[src/rtl/regfile_write_arbiter.sv]
// -----------------------------------------------------------------------------
// regfile_write_arbiter
//
// Shares the single write port of the register file among NUM_REQ requesters
// (for example the SHA-256 message-schedule unit, the compression round unit
// and the host writeback path). Requesters are served round-robin with a
// valid/ack handshake. A bulk-clear sequencer can take over the same write
// port to zero registers 1..31. A combinational pending-write mask lets
// read-side logic stall on registers that have a write requested or in flight.
//
// Ports
//   clock            : system clock, all state changes on the rising edge
//   ctrl_reset       : synchronous active-low reset (0 = reset)
//   req_valid        : per-requester write request
//   req_addr         : packed target addresses, requester i in slice i
//   req_data         : packed write data, requester i in slice i
//   req_ack          : registered one-cycle acknowledge, at most one bit high
//   clear_start      : start a bulk clear (ignored while a clear is running)
//   clear_busy       : registered, high while the clear sequence owns the port
//   clear_done       : registered one-cycle pulse after the last clear write
//   ctrl_writeEnable : registered register-file write enable
//   ctrl_writeReg    : registered register-file write address
//   data_writeReg    : registered register-file write data
//   pending_mask     : combinational, bit r set while a write to r is
//                      requested or being presented to the register file
// -----------------------------------------------------------------------------
module regfile_write_arbiter #(
    parameter int NUM_REQ    = 3,
    parameter int ADDR_WIDTH = 5,
    parameter int DATA_WIDTH = 32
) (
    input  logic                          clock,
    input  logic                          ctrl_reset,
    input  logic [NUM_REQ-1:0]            req_valid,
    input  logic [NUM_REQ*ADDR_WIDTH-1:0] req_addr,
    input  logic [NUM_REQ*DATA_WIDTH-1:0] req_data,
    output logic [NUM_REQ-1:0]            req_ack,
    input  logic                          clear_start,
    output logic                          clear_busy,
    output logic                          clear_done,
    output logic                          ctrl_writeEnable,
    output logic [ADDR_WIDTH-1:0]         ctrl_writeReg,
    output logic [DATA_WIDTH-1:0]         data_writeReg,
    output logic [31:0]                   pending_mask
);

    localparam int PTR_W = (NUM_REQ > 1) ? $clog2(NUM_REQ) : 1;

    localparam logic [ADDR_WIDTH-1:0] FIRST_CLR_REG = ADDR_WIDTH'(1);
    localparam logic [ADDR_WIDTH-1:0] LAST_CLR_REG  = ADDR_WIDTH'(31);

    // ST_FINISH is the cycle in which register 31 is being written; it
    // exists so that clear_done follows the final write by one cycle and
    // arbitration only restarts once clear_done is visible.
    typedef enum logic [1:0] {
        ST_IDLE   = 2'd0,
        ST_CLEAR  = 2'd1,
        ST_FINISH = 2'd2
    } state_t;

    state_t                  state_r;
    state_t                  state_next_s;
    logic [PTR_W-1:0]        rr_ptr_r;
    logic [PTR_W-1:0]        rr_ptr_next_s;
    logic [ADDR_WIDTH-1:0]   clr_cnt_r;
    logic [ADDR_WIDTH-1:0]   clr_cnt_next_s;

    logic [NUM_REQ-1:0]      eligible_s;
    logic                    win_found_s;
    logic [PTR_W-1:0]        win_idx_s;
    logic [ADDR_WIDTH-1:0]   win_addr_s;
    logic [DATA_WIDTH-1:0]   win_data_s;

    logic [NUM_REQ-1:0]      ack_next_s;
    logic                    we_next_s;
    logic [ADDR_WIDTH-1:0]   wreg_next_s;
    logic [DATA_WIDTH-1:0]   wdata_next_s;
    logic                    busy_next_s;
    logic                    done_next_s;

    // -------------------------------------------------------------------------
    // Helpers
    // -------------------------------------------------------------------------

    // Round-robin pick: first set bit of elig searching upward from ptr with
    // wrap-around at NUM_REQ. Returns {found, index}.
    function automatic logic [PTR_W:0] rr_pick(
        input logic [NUM_REQ-1:0] elig,
        input logic [PTR_W-1:0]   ptr
    );
        logic [PTR_W:0]   result;
        logic [PTR_W-1:0] sel;
        logic             found;
        int               idx;
        result = '0;
        found  = 1'b0;
        for (int k = 0; k < NUM_REQ; k++) begin
            idx = int'(ptr) + k;
            idx = (idx >= NUM_REQ) ? (idx - NUM_REQ) : idx;
            sel = PTR_W'(idx);
            if (!found && elig[sel]) begin
                found  = 1'b1;
                result = {1'b1, sel};
            end
        end
        return result;
    endfunction

    // One-hot decode of a register address onto the 32-entry mask.
    function automatic logic [31:0] addr_onehot(input logic [ADDR_WIDTH-1:0] addr);
        logic [31:0] vec;
        vec = 32'd0;
        for (int j = 0; j < 32; j++) begin
            if (addr == ADDR_WIDTH'(j)) begin
                vec[j] = 1'b1;
            end
        end
        return vec;
    endfunction

    // -------------------------------------------------------------------------
    // Arbitration
    // -------------------------------------------------------------------------

    // A requester acked this cycle is masked so a held request is not granted
    // twice; its next request becomes eligible one cycle later.
    always_comb begin
        eligible_s               = req_valid & ~req_ack;
        {win_found_s, win_idx_s} = rr_pick(eligible_s, rr_ptr_r);
    end

    // Select address and data of the winning requester.
    always_comb begin
        win_addr_s = '0;
        win_data_s = '0;
        for (int i = 0; i < NUM_REQ; i++) begin
            if (win_idx_s == PTR_W'(i)) begin
                win_addr_s = req_addr[i*ADDR_WIDTH +: ADDR_WIDTH];
                win_data_s = req_data[i*DATA_WIDTH +: DATA_WIDTH];
            end else begin
                win_addr_s = win_addr_s;
                win_data_s = win_data_s;
            end
        end
    end

    // -------------------------------------------------------------------------
    // FSM
    // -------------------------------------------------------------------------

    // Next state, clear counter and round-robin pointer.
    always_comb begin
        state_next_s   = state_r;
        clr_cnt_next_s = clr_cnt_r;
        rr_ptr_next_s  = rr_ptr_r;
        case (state_r)
            ST_IDLE: begin
                if (clear_start) begin
                    // Clear wins over any simultaneous request.
                    state_next_s   = ST_CLEAR;
                    clr_cnt_next_s = FIRST_CLR_REG;
                end else if (win_found_s) begin
                    if (win_idx_s == PTR_W'(NUM_REQ - 1)) begin
                        rr_ptr_next_s = '0;
                    end else begin
                        rr_ptr_next_s = win_idx_s + PTR_W'(1);
                    end
                end else begin
                    rr_ptr_next_s = rr_ptr_r;
                end
            end
            ST_CLEAR: begin
                clr_cnt_next_s = clr_cnt_r + ADDR_WIDTH'(1);
                if (clr_cnt_r == LAST_CLR_REG) begin
                    state_next_s = ST_FINISH;
                end else begin
                    state_next_s = ST_CLEAR;
                end
            end
            ST_FINISH: begin
                state_next_s   = ST_IDLE;
                clr_cnt_next_s = FIRST_CLR_REG;
            end
            default: begin
                state_next_s   = ST_IDLE;
                clr_cnt_next_s = FIRST_CLR_REG;
                rr_ptr_next_s  = '0;
            end
        endcase
    end

    // Values the registered outputs take at the next clock edge.
    always_comb begin
        ack_next_s   = '0;
        we_next_s    = 1'b0;
        wreg_next_s  = '0;
        wdata_next_s = '0;
        busy_next_s  = 1'b0;
        done_next_s  = 1'b0;
        case (state_r)
            ST_IDLE: begin
                if (clear_start) begin
                    busy_next_s = 1'b1;
                end else if (win_found_s) begin
                    ack_next_s   = NUM_REQ'(1) << win_idx_s;
                    // Register 0 is hard-wired zero: ack the request but
                    // suppress the write.
                    we_next_s    = (win_addr_s != '0);
                    wreg_next_s  = win_addr_s;
                    wdata_next_s = win_data_s;
                end else begin
                    we_next_s = 1'b0;
                end
            end
            ST_CLEAR: begin
                we_next_s   = 1'b1;
                wreg_next_s = clr_cnt_r;
                busy_next_s = 1'b1;
            end
            ST_FINISH: begin
                done_next_s = 1'b1;
            end
            default: begin
                we_next_s = 1'b0;
            end
        endcase
    end

    // State register, pointer, counter and all registered outputs.
    always_ff @(posedge clock) begin
        if (!ctrl_reset) begin
            state_r          <= ST_IDLE;
            rr_ptr_r         <= '0;
            clr_cnt_r        <= FIRST_CLR_REG;
            req_ack          <= '0;
            ctrl_writeEnable <= 1'b0;
            ctrl_writeReg    <= '0;
            data_writeReg    <= '0;
            clear_busy       <= 1'b0;
            clear_done       <= 1'b0;
        end else begin
            state_r          <= state_next_s;
            rr_ptr_r         <= rr_ptr_next_s;
            clr_cnt_r        <= clr_cnt_next_s;
            req_ack          <= ack_next_s;
            ctrl_writeEnable <= we_next_s;
            ctrl_writeReg    <= wreg_next_s;
            data_writeReg    <= wdata_next_s;
            clear_busy       <= busy_next_s;
            clear_done       <= done_next_s;
        end
    end

    // -------------------------------------------------------------------------
    // Pending-write mask
    // -------------------------------------------------------------------------

    // Outstanding requests plus the write currently on the port; register 0
    // never holds a pending write.
    always_comb begin
        pending_mask = 32'd0;
        for (int i = 0; i < NUM_REQ; i++) begin
            if (req_valid[i] && !req_ack[i]) begin
                pending_mask = pending_mask | addr_onehot(req_addr[i*ADDR_WIDTH +: ADDR_WIDTH]);
            end else begin
                pending_mask = pending_mask;
            end
        end
        if (ctrl_writeEnable) begin
            pending_mask = pending_mask | addr_onehot(ctrl_writeReg);
        end else begin
            pending_mask = pending_mask;
        end
        pending_mask[0] = 1'b0;
    end

endmodule
[config.mk]
export PLATFORM = asap7
export DESIGN_NAME = regfile_write_arbiter
export DESIGN_NICKNAME = d
export VERILOG_FILES = /design/src/rtl/regfile_write_arbiter.sv
export SDC_FILE = /design/constraint.sdc
export NUM_CORES = 1
export LEC_CHECK = 0
export BUFFER_PORTS_ARGS = -buffer_cell BUFx4_ASAP7_75t_R
export CAP_MARGIN = 20
export CORE_MARGIN = 1
export CORE_UTILIZATION = 39
export CORNER = WC
export CTS_CLUSTER_DIAMETER = 10
export CTS_CLUSTER_SIZE = 24
export DETAILED_ROUTE_END_ITERATION = 12
export MAX_ROUTING_LAYER = M5
export PLACE_DENSITY_LB_ADDON = 0.15
export SYNTH_ARGS = -nofsm -noshare
export SYNTH_HDL_FRONTEND = slang
export SYNTH_SLANG_ARGS = --single-unit
export TNS_END_PERCENT = 5
[constraint.sdc]
# times in ps, capacitances in fF
create_clock -name clock -period 530 [get_ports clock]
set_input_delay 0 -clock clock [delete_from_list [all_inputs] [get_ports clock]]
set_output_delay 0 -clock clock [all_outputs]
set_load 0.5 [all_outputs]
Word-level counts from Yosys, hierarchy flattened

Cells that the tools add are included.

Register bits after elaboration: 52
Input bits: 117
Output and inout bits: 75

Add/sub/neg operators: 7
Magnitude comparators: 6
Equality and inequality tests: 132
Shifts and indexed selects: 1
Multiplexer cells: 266
Bitwise operators: 9
Reduce and logical (&&, ||, !) cells: 20

Operator list:

| cell                                                                  | number |
|---|---|
| 5-bit equality test, second input constant                            | 65 |
| 1-bit two-way mux                                                     | 233 |
| 32-bit two-way mux                                                    | 7 |
| 5-bit by 4-bit equality test with 1-bit output, second input constant | 32 |
| 32-bit bitwise OR                                                     | 3 |
| 5-bit by 3-bit equality test with 1-bit output, second input constant | 16 |
| 5-bit by 2-bit equality test with 1-bit output, second input constant | 8 |
| 5-bit two-way mux                                                     | 6 |
| 5-bit by 1-bit equality test with 1-bit output, second input constant | 4 |
| 5-bit logical NOT                                                     | 4 |
| 5-bit one-hot mux with 2 select lines                                 | 2 |
| 2-bit two-way mux                                                     | 8 |
| 2-bit by 3-bit < comparator with 1-bit output, second input constant  | 3 |
| 3-bit two-way mux                                                     | 3 |
| 2-bit one-hot mux with 2 select lines                                 | 2 |
| 1-bit binary-select mux with 2-bit select                             | 3 |
| 3-bit by 2-bit >= comparator with 1-bit output, second input constant | 2 |
| 2-bit != test, second input constant                                  | 3 |
| 2-bit subtractor, second input constant                               | 3 |
| 5-bit by 1-bit adder with 5-bit output, second input constant         | 1 |
| 1-bit logical AND                                                     | 5 |
| 1-bit logical NOT                                                     | 5 |
| 5-bit nonzero test                                                    | 1 |
| 2-bit by 1-bit equality test with 1-bit output, second input constant | 2 |
| other kinds (14)                                                      | 20 |

Depth between registers and ports, before layout

Gate-level depths: netlist (run 1).

Word-level depth: 19
Mapped depth: 8
Mapped depth without buffers: 6

Least setup slack after synthesis (run 1)

Ideal clock, no wire load.

Kind: reg2reg
Start: register req_ack[2]
End: register data_writeReg[13]
Library setup time: 10.9 ps
Arrival time: 392.9 ps
Slack: 126.2 ps
Cell stages (with the launch flop): 8
Path buffers: 2
Period minus slack after synthesis: 403.8 ps
Cell sequence: DFFHQNx1 > AND2x4 > AO221x1 > AND3x4 > AND3x2 > BUFx6f > BUFx12f > AO222x2

Longest elaborated chain between the ends: 15
Elaborated cells on any way between the ends: 25

Ends and longest elaborated chain:

| element                                   | line | source |
|---|---|---|
| from (decl)                               | 37   | `output logic [NUM_REQ-1:0] req_ack,` |
| from (signal assigned)                    | 245  | `req_ack <= ack_next_s;` |
| 3-bit inverter *                          | 128  | `eligible_s = req_valid & ~req_ack;` |
| 3-bit AND *                               | 128  |  |
| 1-bit binary-select mux with 2-bit select | 101  | `if (!found && elig[sel]) begin` |
| 1-bit two-way mux (not written as such)   | 101  |  |
| 1-bit two-way mux                         | 101  |  |
| 1-bit logical NOT                         | 101  |  |
| 1-bit logical AND                         | 101  |  |
| 1-bit two-way mux                         | 101  |  |
| 1-bit logical NOT                         | 101  |  |
| 1-bit logical AND                         | 101  |  |
| 3-bit two-way mux *                       | 101  |  |
| 2-bit logical NOT                         | 137  | `if (win_idx_s == PTR_W'(i)) begin` |
| 32-bit two-way mux (3 in series)          | 137  |  |
| to (signal assigned)                      | 248  | `data_writeReg <= wdata_next_s;` |
| to (decl)                                 | 43   | `output logic [DATA_WIDTH-1:0] data_writeReg,` |

Mark *: on every way between the ends. The rest lies on a longest branch, timed or not. The select of a mux whose other input is x is not followed.
A chain may end at the register's enable or synchronous reset.

Final worst setup path (run 1)

Start: register req_ack[0]
End: register data_writeReg[23]

The elaborated chain is that of the path after synthesis.

==> run_results.csv, run 1 <==
group,metric,value,unit
run_status,outcome,"finished, final reports clean",
power,switching_share,26.77,%
yosys,syn-num-nets,533,
critical_path,path_delay_family,"flip-flops",
detailed_routing,drtIter0Drc,169,
yosys,synth-seq-area-share,30.08,%
detailed_routing,wire_per_inst,2.312,um
sta,rsz0062_at_grt,"false",
critical_path,cpMaxStageDelayCell,"DFFHQNx1",
power,clkPwrFrac,25.1,%
detailed_routing,drc,0,
critical_path,reg2reg_to,"data_writeReg[23]",
critical_path,cp_common_cell,"BUFx2",
critical_path,arrival,588,ps
sta,slew_headroom,56.17,%
power,power_leakage,1209,nW
clocking,post-cts-setup-buffer-count,0,
die,die_w,13.37,um
clocking,htree_levels,2,
detailed_routing,wl_m4,277,um
sta,layout_setup_ws,10.18,ps
detailed_routing,wl_m3,842,um
layout,final_util,62.87,%
global_routing,track_usage,15.53,%
critical_path,worst-path-max-fanout,19,
detailed_routing,vias,5985,
clocking,numClockSinks,52,
yosys,ys_dominant_reg_cell,"DFFHQNx1",
yosys,yosysTopAreaCellShare,30.08,%
die,num_io_pins,192,
critical_path,crit_start,"req_ack[0]",
power,power_density,3080,nW/um^2
place,pre_cts_slack,76.95,ps
critical_path,path_depth,8,
critical_path,r2r_slack,10,ps
power,p_seq_share,41.4,%
critical_path,path_buf_inv,3,
place,dp_hpwl,1.307,mm
yosys,yosys_warnings,1,
clocking,insertion_delay,86,ps
clocking,cts_tree,"built",
place,placed_area,68.74,sq um
clocking,clkSlewWorstSetupHoldPaths,44,ps
critical_path,required,598,ps
place,portBuffers,190,
place,gp_congestion,0.7367,
detailed_routing,drt-m2-wl,578,um
clocking,cts_buffer_depth,2,
global_routing,overflow,0,
layout,n_fill_cell,632,
clocking,cts_buffers,5,
yosys,ys_types,33,
sta,fin_crit_sh,98.08,%
sta,finalHoldViolCount,0,
detailed_routing,ant_nets,0,
critical_path,r2r_cells,8,
sta,worst_pin_slew,140.3,ps
critical_path,critPathMaxStageDelay,130,ps
die,start_util,40.15,%
job,cap_violations,0,
die,core,125.5,sq um
detailed_routing,wl,1.815,mm
sta,tns,0,ps
clocking,root_buffer,"BUFx4",
sta,final.min_clock_period,519.8,ps
worst_hold_path,hold_start,"ctrl_reset",
sta,finClkSkew,5.926,ps
sta,timing.fmax,1.924,GHz
worst_hold_path,hold_path_class,"input port to register",
yosys,ys_ff_latch,52,
critical_path,crit_type,"register to register",
yosys,syn_area,50.40,sq um
die,fp.dieArea,178.7,sq um
yosys,yosysTopAreaCell,"DFFHQNx1",
layout,final_common_cell,"BUFx4",
power,p_comb_share,33.5,%
sta,setup_viol,0,
critical_path,cp-end-kind,"register",
die,die_h,13.37,um
yosys,avgSynthCellArea,0.1212,sq um
die,num_rows,41,
power,p_sw,0.06506,mW
layout,drive_above_1_share,58.18,%
layout,mostFrequentLayoutCells,"BUFx4 (195), BUFx2 (126), AO32x1 (77)",
global_routing,grt_max_degree,30,
detailed_routing,drt_pass1_iterations,4,
sta,report.final.slew_viol_count,0,
critical_path,r2r_start,"req_ack[0]",
power,worst_ir_drop_vdd,2.146,mV
global_routing,first_global_vias,5482,
yosys,synth_area_leaders,"DFFHQNx1 (30%), AO32x1 (18%), AO222x2 (6.6%)",
layout,diodes,0,
critical_path,critPathLaunchType,"register",
critical_path,endpoint,"data_writeReg[23]",
layout,fin_area,78.92,sq um
yosys,async_reset_ff_share,0,%
power,internal_power,0.1768,mW
global_routing,grt_pass1_wl,2.745,mm
layout,syn_to_final_growth,56.58,%
layout,nNetsFinal,819,
yosys,postSynthCellCount,416,
critical_path,cp_cell_sequence,"NAND2x2 > AOI21x1 > AOI211x1 > BUFx2 > AND2x4 > AO222x2 > BUFx2 > BUFx2",
detailed_routing,avgViaCountPerCell,7.624,
## flip-flops by register name, summed over array words and instances (netlist names)
| signal | cells |
|---|---|
| req_ack | 3 |
| ctrl_writeEnable | 1 |
| clear_busy | 1 |
| ctrl_writeReg | 5 |
| data_writeReg | 32 |
| clr_cnt_r | 5 |
| clear_done | 1 |
| rr_ptr_r | 2 |
| state_r | 2 |
## cells in the mapped netlist (2+ instances only)
cell type / instances
AO32x1: 77
AND3x1: 32
DFFHQNx1: 52
AND4x2: 3
BUFx12f: 3
OR3x1: 4
AO21x1: 15
NAND2x1: 3
OR2x2: 17
BUFx2: 28
OA211x2: 7
AND4x1: 5
AO222x2: 19
BUFx3: 2
NOR2x1: 10
AND2x2: 27
BUFx6f: 4
INVx1: 70
AND2x4: 3
OA21x2: 5
AO221x1: 18
## worst reg2reg max path, delay by kind of cell (launching register included)
family,cells,stage delay (ps)
AO/OA/AOI/OAI,3,129
buffers and inverters,3,127
flip-flops,1,130
AND/OR/NAND/NOR,2,116
## kinds of logic after synthesis
kind of cell	Yosys count	synth area share, %
other	1	0.08678
buffers and inverters	107	13.19
AO/OA/AOI/OAI	145	35.93
AND/OR/NAND/NOR	111	20.71
flip-flops	52	30.08
## final cells by class
class                      count  area [sq um]  area share, %
clock buffer                   6        0.9477          1.201
tie                            1       0.04374        0.05542
sequential                    52         15.16          19.21
tap                           82         2.391          3.030
timing repair buffer         316         28.58          36.21
inverter                      70         3.062          3.880
clock inverter                 2        0.1895         0.2402
multi-input combinational    256         28.55          36.17
## stage by stage
| stage | power (mW) | hold WS (ps) | std cells |
|---|---|---|---|
| finish | 0.2430 | 1.771 | 785 |
| global route | 0.2490 | 0.03643 | 785 |
| CTS | 0.2420 | 1.527 | 785 |
| detailed placement | 0.1724 | 49.48 | 653 |
| global placement | 0.1720 | 49.23 | 653 |
| floorplan | 0.1422 | 22.33 | 416 |
## power groups by stage
| stage | clock network (mW) | logic [mW] | registers [mW] |
|---|---|---|---|
| 3_3_place_gp | 0 | 0.0675 | 0.104 |
| 3_5_place_dp | 0 | 0.0678 | 0.105 |
| 2_1_floorplan | 0 | 0.0388 | 0.103 |
| 4_1_cts | 0.0612 | 0.0802 | 0.101 |
| 5_1_grt | 0.0638 | 0.0843 | 0.101 |
| 6_report | 0.0609 | 0.0815 | 0.101 |
## worst min path at each step
| stage | endpoint | slack (ps) | depth (start not counted) |
|---|---|---|---|
| after floorplan | data_writeReg[0] | 22 | 1 |
| after global placement | data_writeReg[9] | 49 | 2 |
| after detailed placement | data_writeReg[4] | 49 | 2 |
| after CTS | data_writeReg[30] | 2 | 4 |
| after global routing | ctrl_writeReg[0] | 0.04 | 3 |
| final | ctrl_writeReg[0] | 2 | 3 |
## metal layers
metal	up-vias	GRT usage, %	share of wire, %
M3	694	23.68	46
M6	0	-	0
M1	2171	-	-
M2	2959	25.79	32
M5	0	4.215	6.4
M4	161	4.570	15
M7	-	-	0
## repair_timing
item                                    CTS  global route
hold buffers                            124             0
endpoints found under the setup margin    0             0
hold endpoints to repair                 44             0
gates resized for setup                   0             0
Note: power is estimated with default switching activity, not from simulation.
==> inputs of run 2 (changes only) <==
--- a/config.mk
+++ b/config.mk
@@ -5,7 +5,7 @@
 export SDC_FILE = /design/constraint.sdc
 export NUM_CORES = 1
 export LEC_CHECK = 0
-export BUFFER_PORTS_ARGS = -buffer_cell BUFx4_ASAP7_75t_R
+export BUFFER_PORTS_ARGS = -buffer_cell BUFx2_ASAP7_75t_R
 export CAP_MARGIN = 20
 export CORE_MARGIN = 1
 export CORE_UTILIZATION = 39
==> run_results.csv, run 2 (synthesized netlist as in run 1, its figures left out) <==
group,metric,value,unit
place,portBuffers,190,
critical_path,path_depth,8,
clocking,cts_buffer_depth,2,
place,dp_hpwl,1.266,mm
sta,final.min_clock_period,511.2,ps
layout,drive_above_1_share,58.82,%
power,power_density,2992,nW/um^2
clocking,root_buffer,"BUFx4",
clocking,insertion_delay,84,ps
layout,mostFrequentLayoutCells,"BUFx2 (327), AO32x1 (77), INVx1 (70)",
critical_path,critPathMaxStageDelay,128,ps
place,pre_cts_slack,80.80,ps
global_routing,overflow,0,
die,die_w,13.37,um
critical_path,worst-path-max-fanout,19,
clocking,cts_resized,0,
clocking,numClockSinks,52,
die,num_rows,41,
layout,syn_to_final_growth,46.54,%
sta,finalHoldViolCount,0,
layout,largest_reg_flops,32,
power,fin_total_pwr,0.2210,mW
sta,slew_headroom,55.37,%
detailed_routing,avgViaCountPerCell,7.489,
worst_hold_path,hold_start,"req_data[47]",
clocking,htree_levels,2,
detailed_routing,drt_pass1_iterations,4,
place,dpl.cell_count,653,
sta,rsz0062_at_grt,"false",
worst_hold_path,whs_path_depth,4,
detailed_routing,ant_nets,0,
global_routing,grt_pass1_wl,2.706,mm
clocking,cts_hold_buf,134,
critical_path,r2r_start,"req_ack[0]",
critical_path,crit_type,"register to register",
sta,setup_viol,0,
detailed_routing,vias,5961,
layout,diodes,0,
sta,timing.fmax,1.956,GHz
critical_path,r2r_cells,8,
die,num_io_pins,192,
layout,nNetsFinal,830,
clocking,post-cts-setup-buffer-count,0,
run_status,outcome,"finished, final reports clean",
detailed_routing,drtIter0Drc,249,
critical_path,path_buf_inv,3,
die,die_h,13.37,um
die,core,125.5,sq um
sta,report.final.slew_viol_count,0,
sta,layout_setup_ws,18.82,ps
sta,worst_pin_slew,142.8,ps
sta,finClkSkew,5.341,ps
critical_path,cp_common_cell,"BUFx2",
power,power_leakage,1004,nW
job,cap_violations,0,
die,start_util,40.15,%
place,gp_congestion,0.7379,
critical_path,critPathLaunchType,"register",
die,fp.dieArea,178.7,sq um
layout,largestRegisters,"data_writeReg x32, clr_cnt_r x5, ctrl_writeReg x5",
critical_path,cp-end-kind,"register",
layout,final_common_cell,"BUFx2",
global_routing,track_usage,15.22,%
detailed_routing,drc,0,
sta,whs,4.542,ps
global_routing,grt_max_degree,30,
worst_hold_path,hold_path_class,"input port to register",
critical_path,cp_cell_sequence,"NAND2x2 > AOI21x1 > AOI211x1 > BUFx2 > AND2x4 > AO222x2 > BUFx2 > BUFx2",
power,worst_ir_drop_vdd,1.326,mV
layout,regMostFlops,"data_writeReg",
critical_path,arrival,579,ps
sta,tns,0,ps
critical_path,path_delay_family,"buffers and inverters",
critical_path,crit_start,"req_ack[0]",
layout,fin_cells,796,
critical_path,cpMaxStageDelayCell,"DFFHQNx1",
critical_path,required,597,ps
clocking,clkSlewWorstSetupHoldPaths,42,ps
clocking,cts_buffers,5,
detailed_routing,wire_per_inst,2.239,um
global_routing,first_global_vias,5425,
clocking,cts_tree,"built",
detailed_routing,wl,1.782,mm
sta,fin_crit_sh,96.45,%
[run 2: cell types whose count changed in the layout (fill, tap and decap cells not counted), sizes merged]
cell	previous run	this run
INV	72	71
BUF	322	334
[run 2: final timing paths]
path,endpoint,slack (ps)
hold reg to reg,clear_done,94
setup / recovery,data_writeReg[10],19
setup reg to reg,data_writeReg[10],19
hold / removal,data_writeReg[15],5
[run 2: where the power goes]
part	leakage [nW]	internal (mW)	switching [mW]
registers	137	0.0973	0.00329
clock network	13.1	0.0194	0.0279
logic	854	0.0407	0.0313
[run 2: layout make-up]
class	instances	area, sq um
tie cells	1	0.04374
inverters	70	3.062
well taps	82	2.391
fillers	667	51.67
clock buffers	7	0.7436
clock inverters	1	0.07290
repair buffers	327	23.84
multi-input cells	256	28.55
flip-flops and latches	52	15.16
[run 2: layer usage]
layer / GRT usage [%] / vias up / wire [um]
M1: - / 2193 / -
M2: 26.15 / 2934 / 593
M3: 22.70 / 692 / 814
M4: 3.923 / 142 / 260
M5: 4.401 / 0 / 114
M6: - / 0 / 0
M7: - / - / 0
[run 2: tightest hold or removal path, delay by kind of cell]
kind	cells	cell delay, ps
buffers and inverters	2	50
AOI/OAI and AO/OA	2	65
[run 2: metrics by stage]
step	cell area, sq um	util (%)
after global placement	63.20	50.35
after detailed placement	63.20	50.35
after global routing	73.86	58.84
final	73.86	58.84
after floorplan	50.40	-
after CTS	73.79	58.78
==> inputs of run 3 (changes only) <==
--- a/config.mk
+++ b/config.mk
@@ -7,12 +7,13 @@
 export LEC_CHECK = 0
 export BUFFER_PORTS_ARGS = -buffer_cell BUFx2_ASAP7_75t_R
 export CAP_MARGIN = 20
-export CORE_MARGIN = 1
+export CORE_MARGIN = 2
 export CORE_UTILIZATION = 39
 export CORNER = WC
 export CTS_CLUSTER_DIAMETER = 10
 export CTS_CLUSTER_SIZE = 24
 export DETAILED_ROUTE_END_ITERATION = 12
+export HOLD_SLACK_MARGIN = 8.0
 export MAX_ROUTING_LAYER = M5
 export PLACE_DENSITY_LB_ADDON = 0.15
 export SYNTH_ARGS = -nofsm -noshare
==> run_results.csv, run 3 (synthesized netlist as in run 1, its figures left out) <==
group,metric,value,unit
place,portBuffers,190,
die,num_io_pins,192,
layout,largestRegisters,"data_writeReg x32, clr_cnt_r x5, ctrl_writeReg x5",
power,power_density,3255,nW/um^2
place,gp_congestion,0.7506,
die,num_rows,41,
sta,fin_crit_sh,97.16,%
die,fp.dieArea,236.2,sq um
critical_path,r2r_start,"rr_ptr_r[1]",
layout,syn_to_final_growth,55.68,%
power,p_comb_share,31.2,%
run_status,outcome,"finished, final reports clean",
layout,largest_reg_flops,32,
critical_path,crit_type,"register to register",
power,p_seq_share,39.4,%
clocking,cts_buffer_depth,2,
power,clkPwrFrac,29.4,%
sta,finalHoldViolCount,0,
clocking,insertion_delay,85,ps
layout,regMostFlops,"data_writeReg",
sta,finClkSkew,5.770,ps
detailed_routing,wl_m3,961,um
detailed_routing,vias,6297,
power,switching_share,26.03,%
sta,setup_viol,0,
global_routing,overflow,0,
die,start_util,40.34,%
critical_path,r2r_cells,9,
critical_path,worst-path-max-fanout,19,
sta,tns,0,ps
die,die_h,15.37,um
worst_hold_path,whs_path_depth,4,
global_routing,first_global_vias,5594,
power,fin_total_pwr,0.2554,mW
sta,worst_pin_slew,142.7,ps
detailed_routing,wire_per_inst,2.513,um
clocking,cts_tree,"built",
clocking,htree_levels,2,
global_routing,grt_max_degree,30,
critical_path,reg2reg_to,"data_writeReg[21]",
die,core,124.9,sq um
power,internal_power,0.1879,mW
place,dp_hpwl,1.468,mm
worst_hold_path,hold_start,"req_data[83]",
layout,final_common_cell,"BUFx2",
detailed_routing,drc,0,
power,worst_ir_drop_vdd,2.419,mV
detailed_routing,wl,2.131,mm
critical_path,cp-end-kind,"register",
worst_hold_path,holdPathEnd,"data_writeReg[19]",
critical_path,arrival,603,ps
layout,drive_above_1_share,61.75,%
clocking,clkSlewWorstSetupHoldPaths,44,ps
die,die_w,15.37,um
worst_hold_path,hold_path_class,"input port to register",
layout,mostFrequentLayoutCells,"BUFx2 (378), AO32x1 (77), INVx1 (70)",
critical_path,r2r_slack,15,ps
detailed_routing,drt_pass1_iterations,4,
global_routing,track_usage,12.63,%
layout,nNetsFinal,882,
job,cap_violations,0,
detailed_routing,wl_m4,306,um
clocking,cts_buffers,5,
layout,diodes,0,
clocking,root_buffer,"BUFx4",
detailed_routing,drtIter0Drc,263,
sta,rsz0062_at_grt,"false",
power,power_leakage,1090,nW
detailed_routing,drt-m2-wl,642,um
detailed_routing,ant_nets,0,
power,p_sw,0.06648,mW
detailed_routing,avgViaCountPerCell,7.426,
sta,report.final.slew_viol_count,0,
sta,timing.fmax,1.942,GHz
global_routing,grt_pass1_wl,2.877,mm
clocking,numClockSinks,52,
sta,final.min_clock_period,514.9,ps
critical_path,critPathLaunchType,"register",
sta,slew_headroom,55.42,%
critical_path,required,619,ps
==> run 3: critical path, stage by stage (launching register included) <==
cell,delay (ps)
DFFHQNx1,104
INVx1,28
AND2x2,48
AOI211x1,55
BUFx3,64
AND2x4,57
AO222x2,70
BUFx2,32
BUFx2,28
BUFx2,27
==> run 3: metrics by stage <==
stage,setup slack (ps),util (%),cells,instance area (sq um),hold slack [ps]
after floorplan,126.2,-,416,50.40,22.33
after global placement,90.89,50.59,653,63.20,36.73
after detailed placement,78.83,50.59,653,63.20,37.21
after CTS,7.224,59.73,797,74.62,-22.23
after global routing,1.047,62.81,848,78.47,8.290
final,15.05,62.81,848,78.47,10.73
==> run 3: timing repair <==
item / 4_1_cts / 5_1_grt
setup buffers: 0 / 2
resized for setup: 0 / 3
hold endpoints to repair: 45 / 18
hold buffers: 136 / 49
endpoints found under the setup margin: 0 / 9
==> run 3: worst max path at each step <==
stage / slack (ps) / cells past startpoint / to / start
after global placement: 91 / 6 / data_writeReg[12] / req_ack[0]
after floorplan: 126 / 7 / data_writeReg[13] / req_ack[2]
final: 15 / 9 / data_writeReg[21] / rr_ptr_r[1]
after CTS: 7 / 9 / data_writeReg[24] / req_ack[0]
after global routing: 1 / 9 / data_writeReg[21] / rr_ptr_r[1]
after detailed placement: 79 / 6 / data_writeReg[23] / req_ack[0]
==> run 3: layout make-up <==
class,instances,area [sq um]
Fill cell,646,46.47
Multi-Input combinational cell,256,28.65
Timing Repair Buffer,379,27.64
Sequential cell,52,15.18
Inverter,70,3.062
Tap cell,82,2.391
Clock buffer,8,1.502
Tie cell,1,0.04374
==> run 3: routing by layer <==
layer | part of all wire, % | track usage (%) | up-vias
M6 | 0 | - | 0
M3 | 45 | 18.35 | 701
M5 | 10 | 6.214 | 0
M7 | 0 | - | -
M2 | 30 | 18.80 | 3135
M4 | 14 | 4.420 | 164
M1 | - | - | 2297
==> run 3: power groups by stage <==
stage	clock [mW]	sequential, mW	combinational [mW]
after floorplan	0	0.103	0.0388
after global placement	0	0.104	0.0575
after detailed placement	0	0.105	0.0578
after CTS	0.0754	0.101	0.0718
after global routing	0.0788	0.101	0.0827
final	0.0751	0.101	0.0796
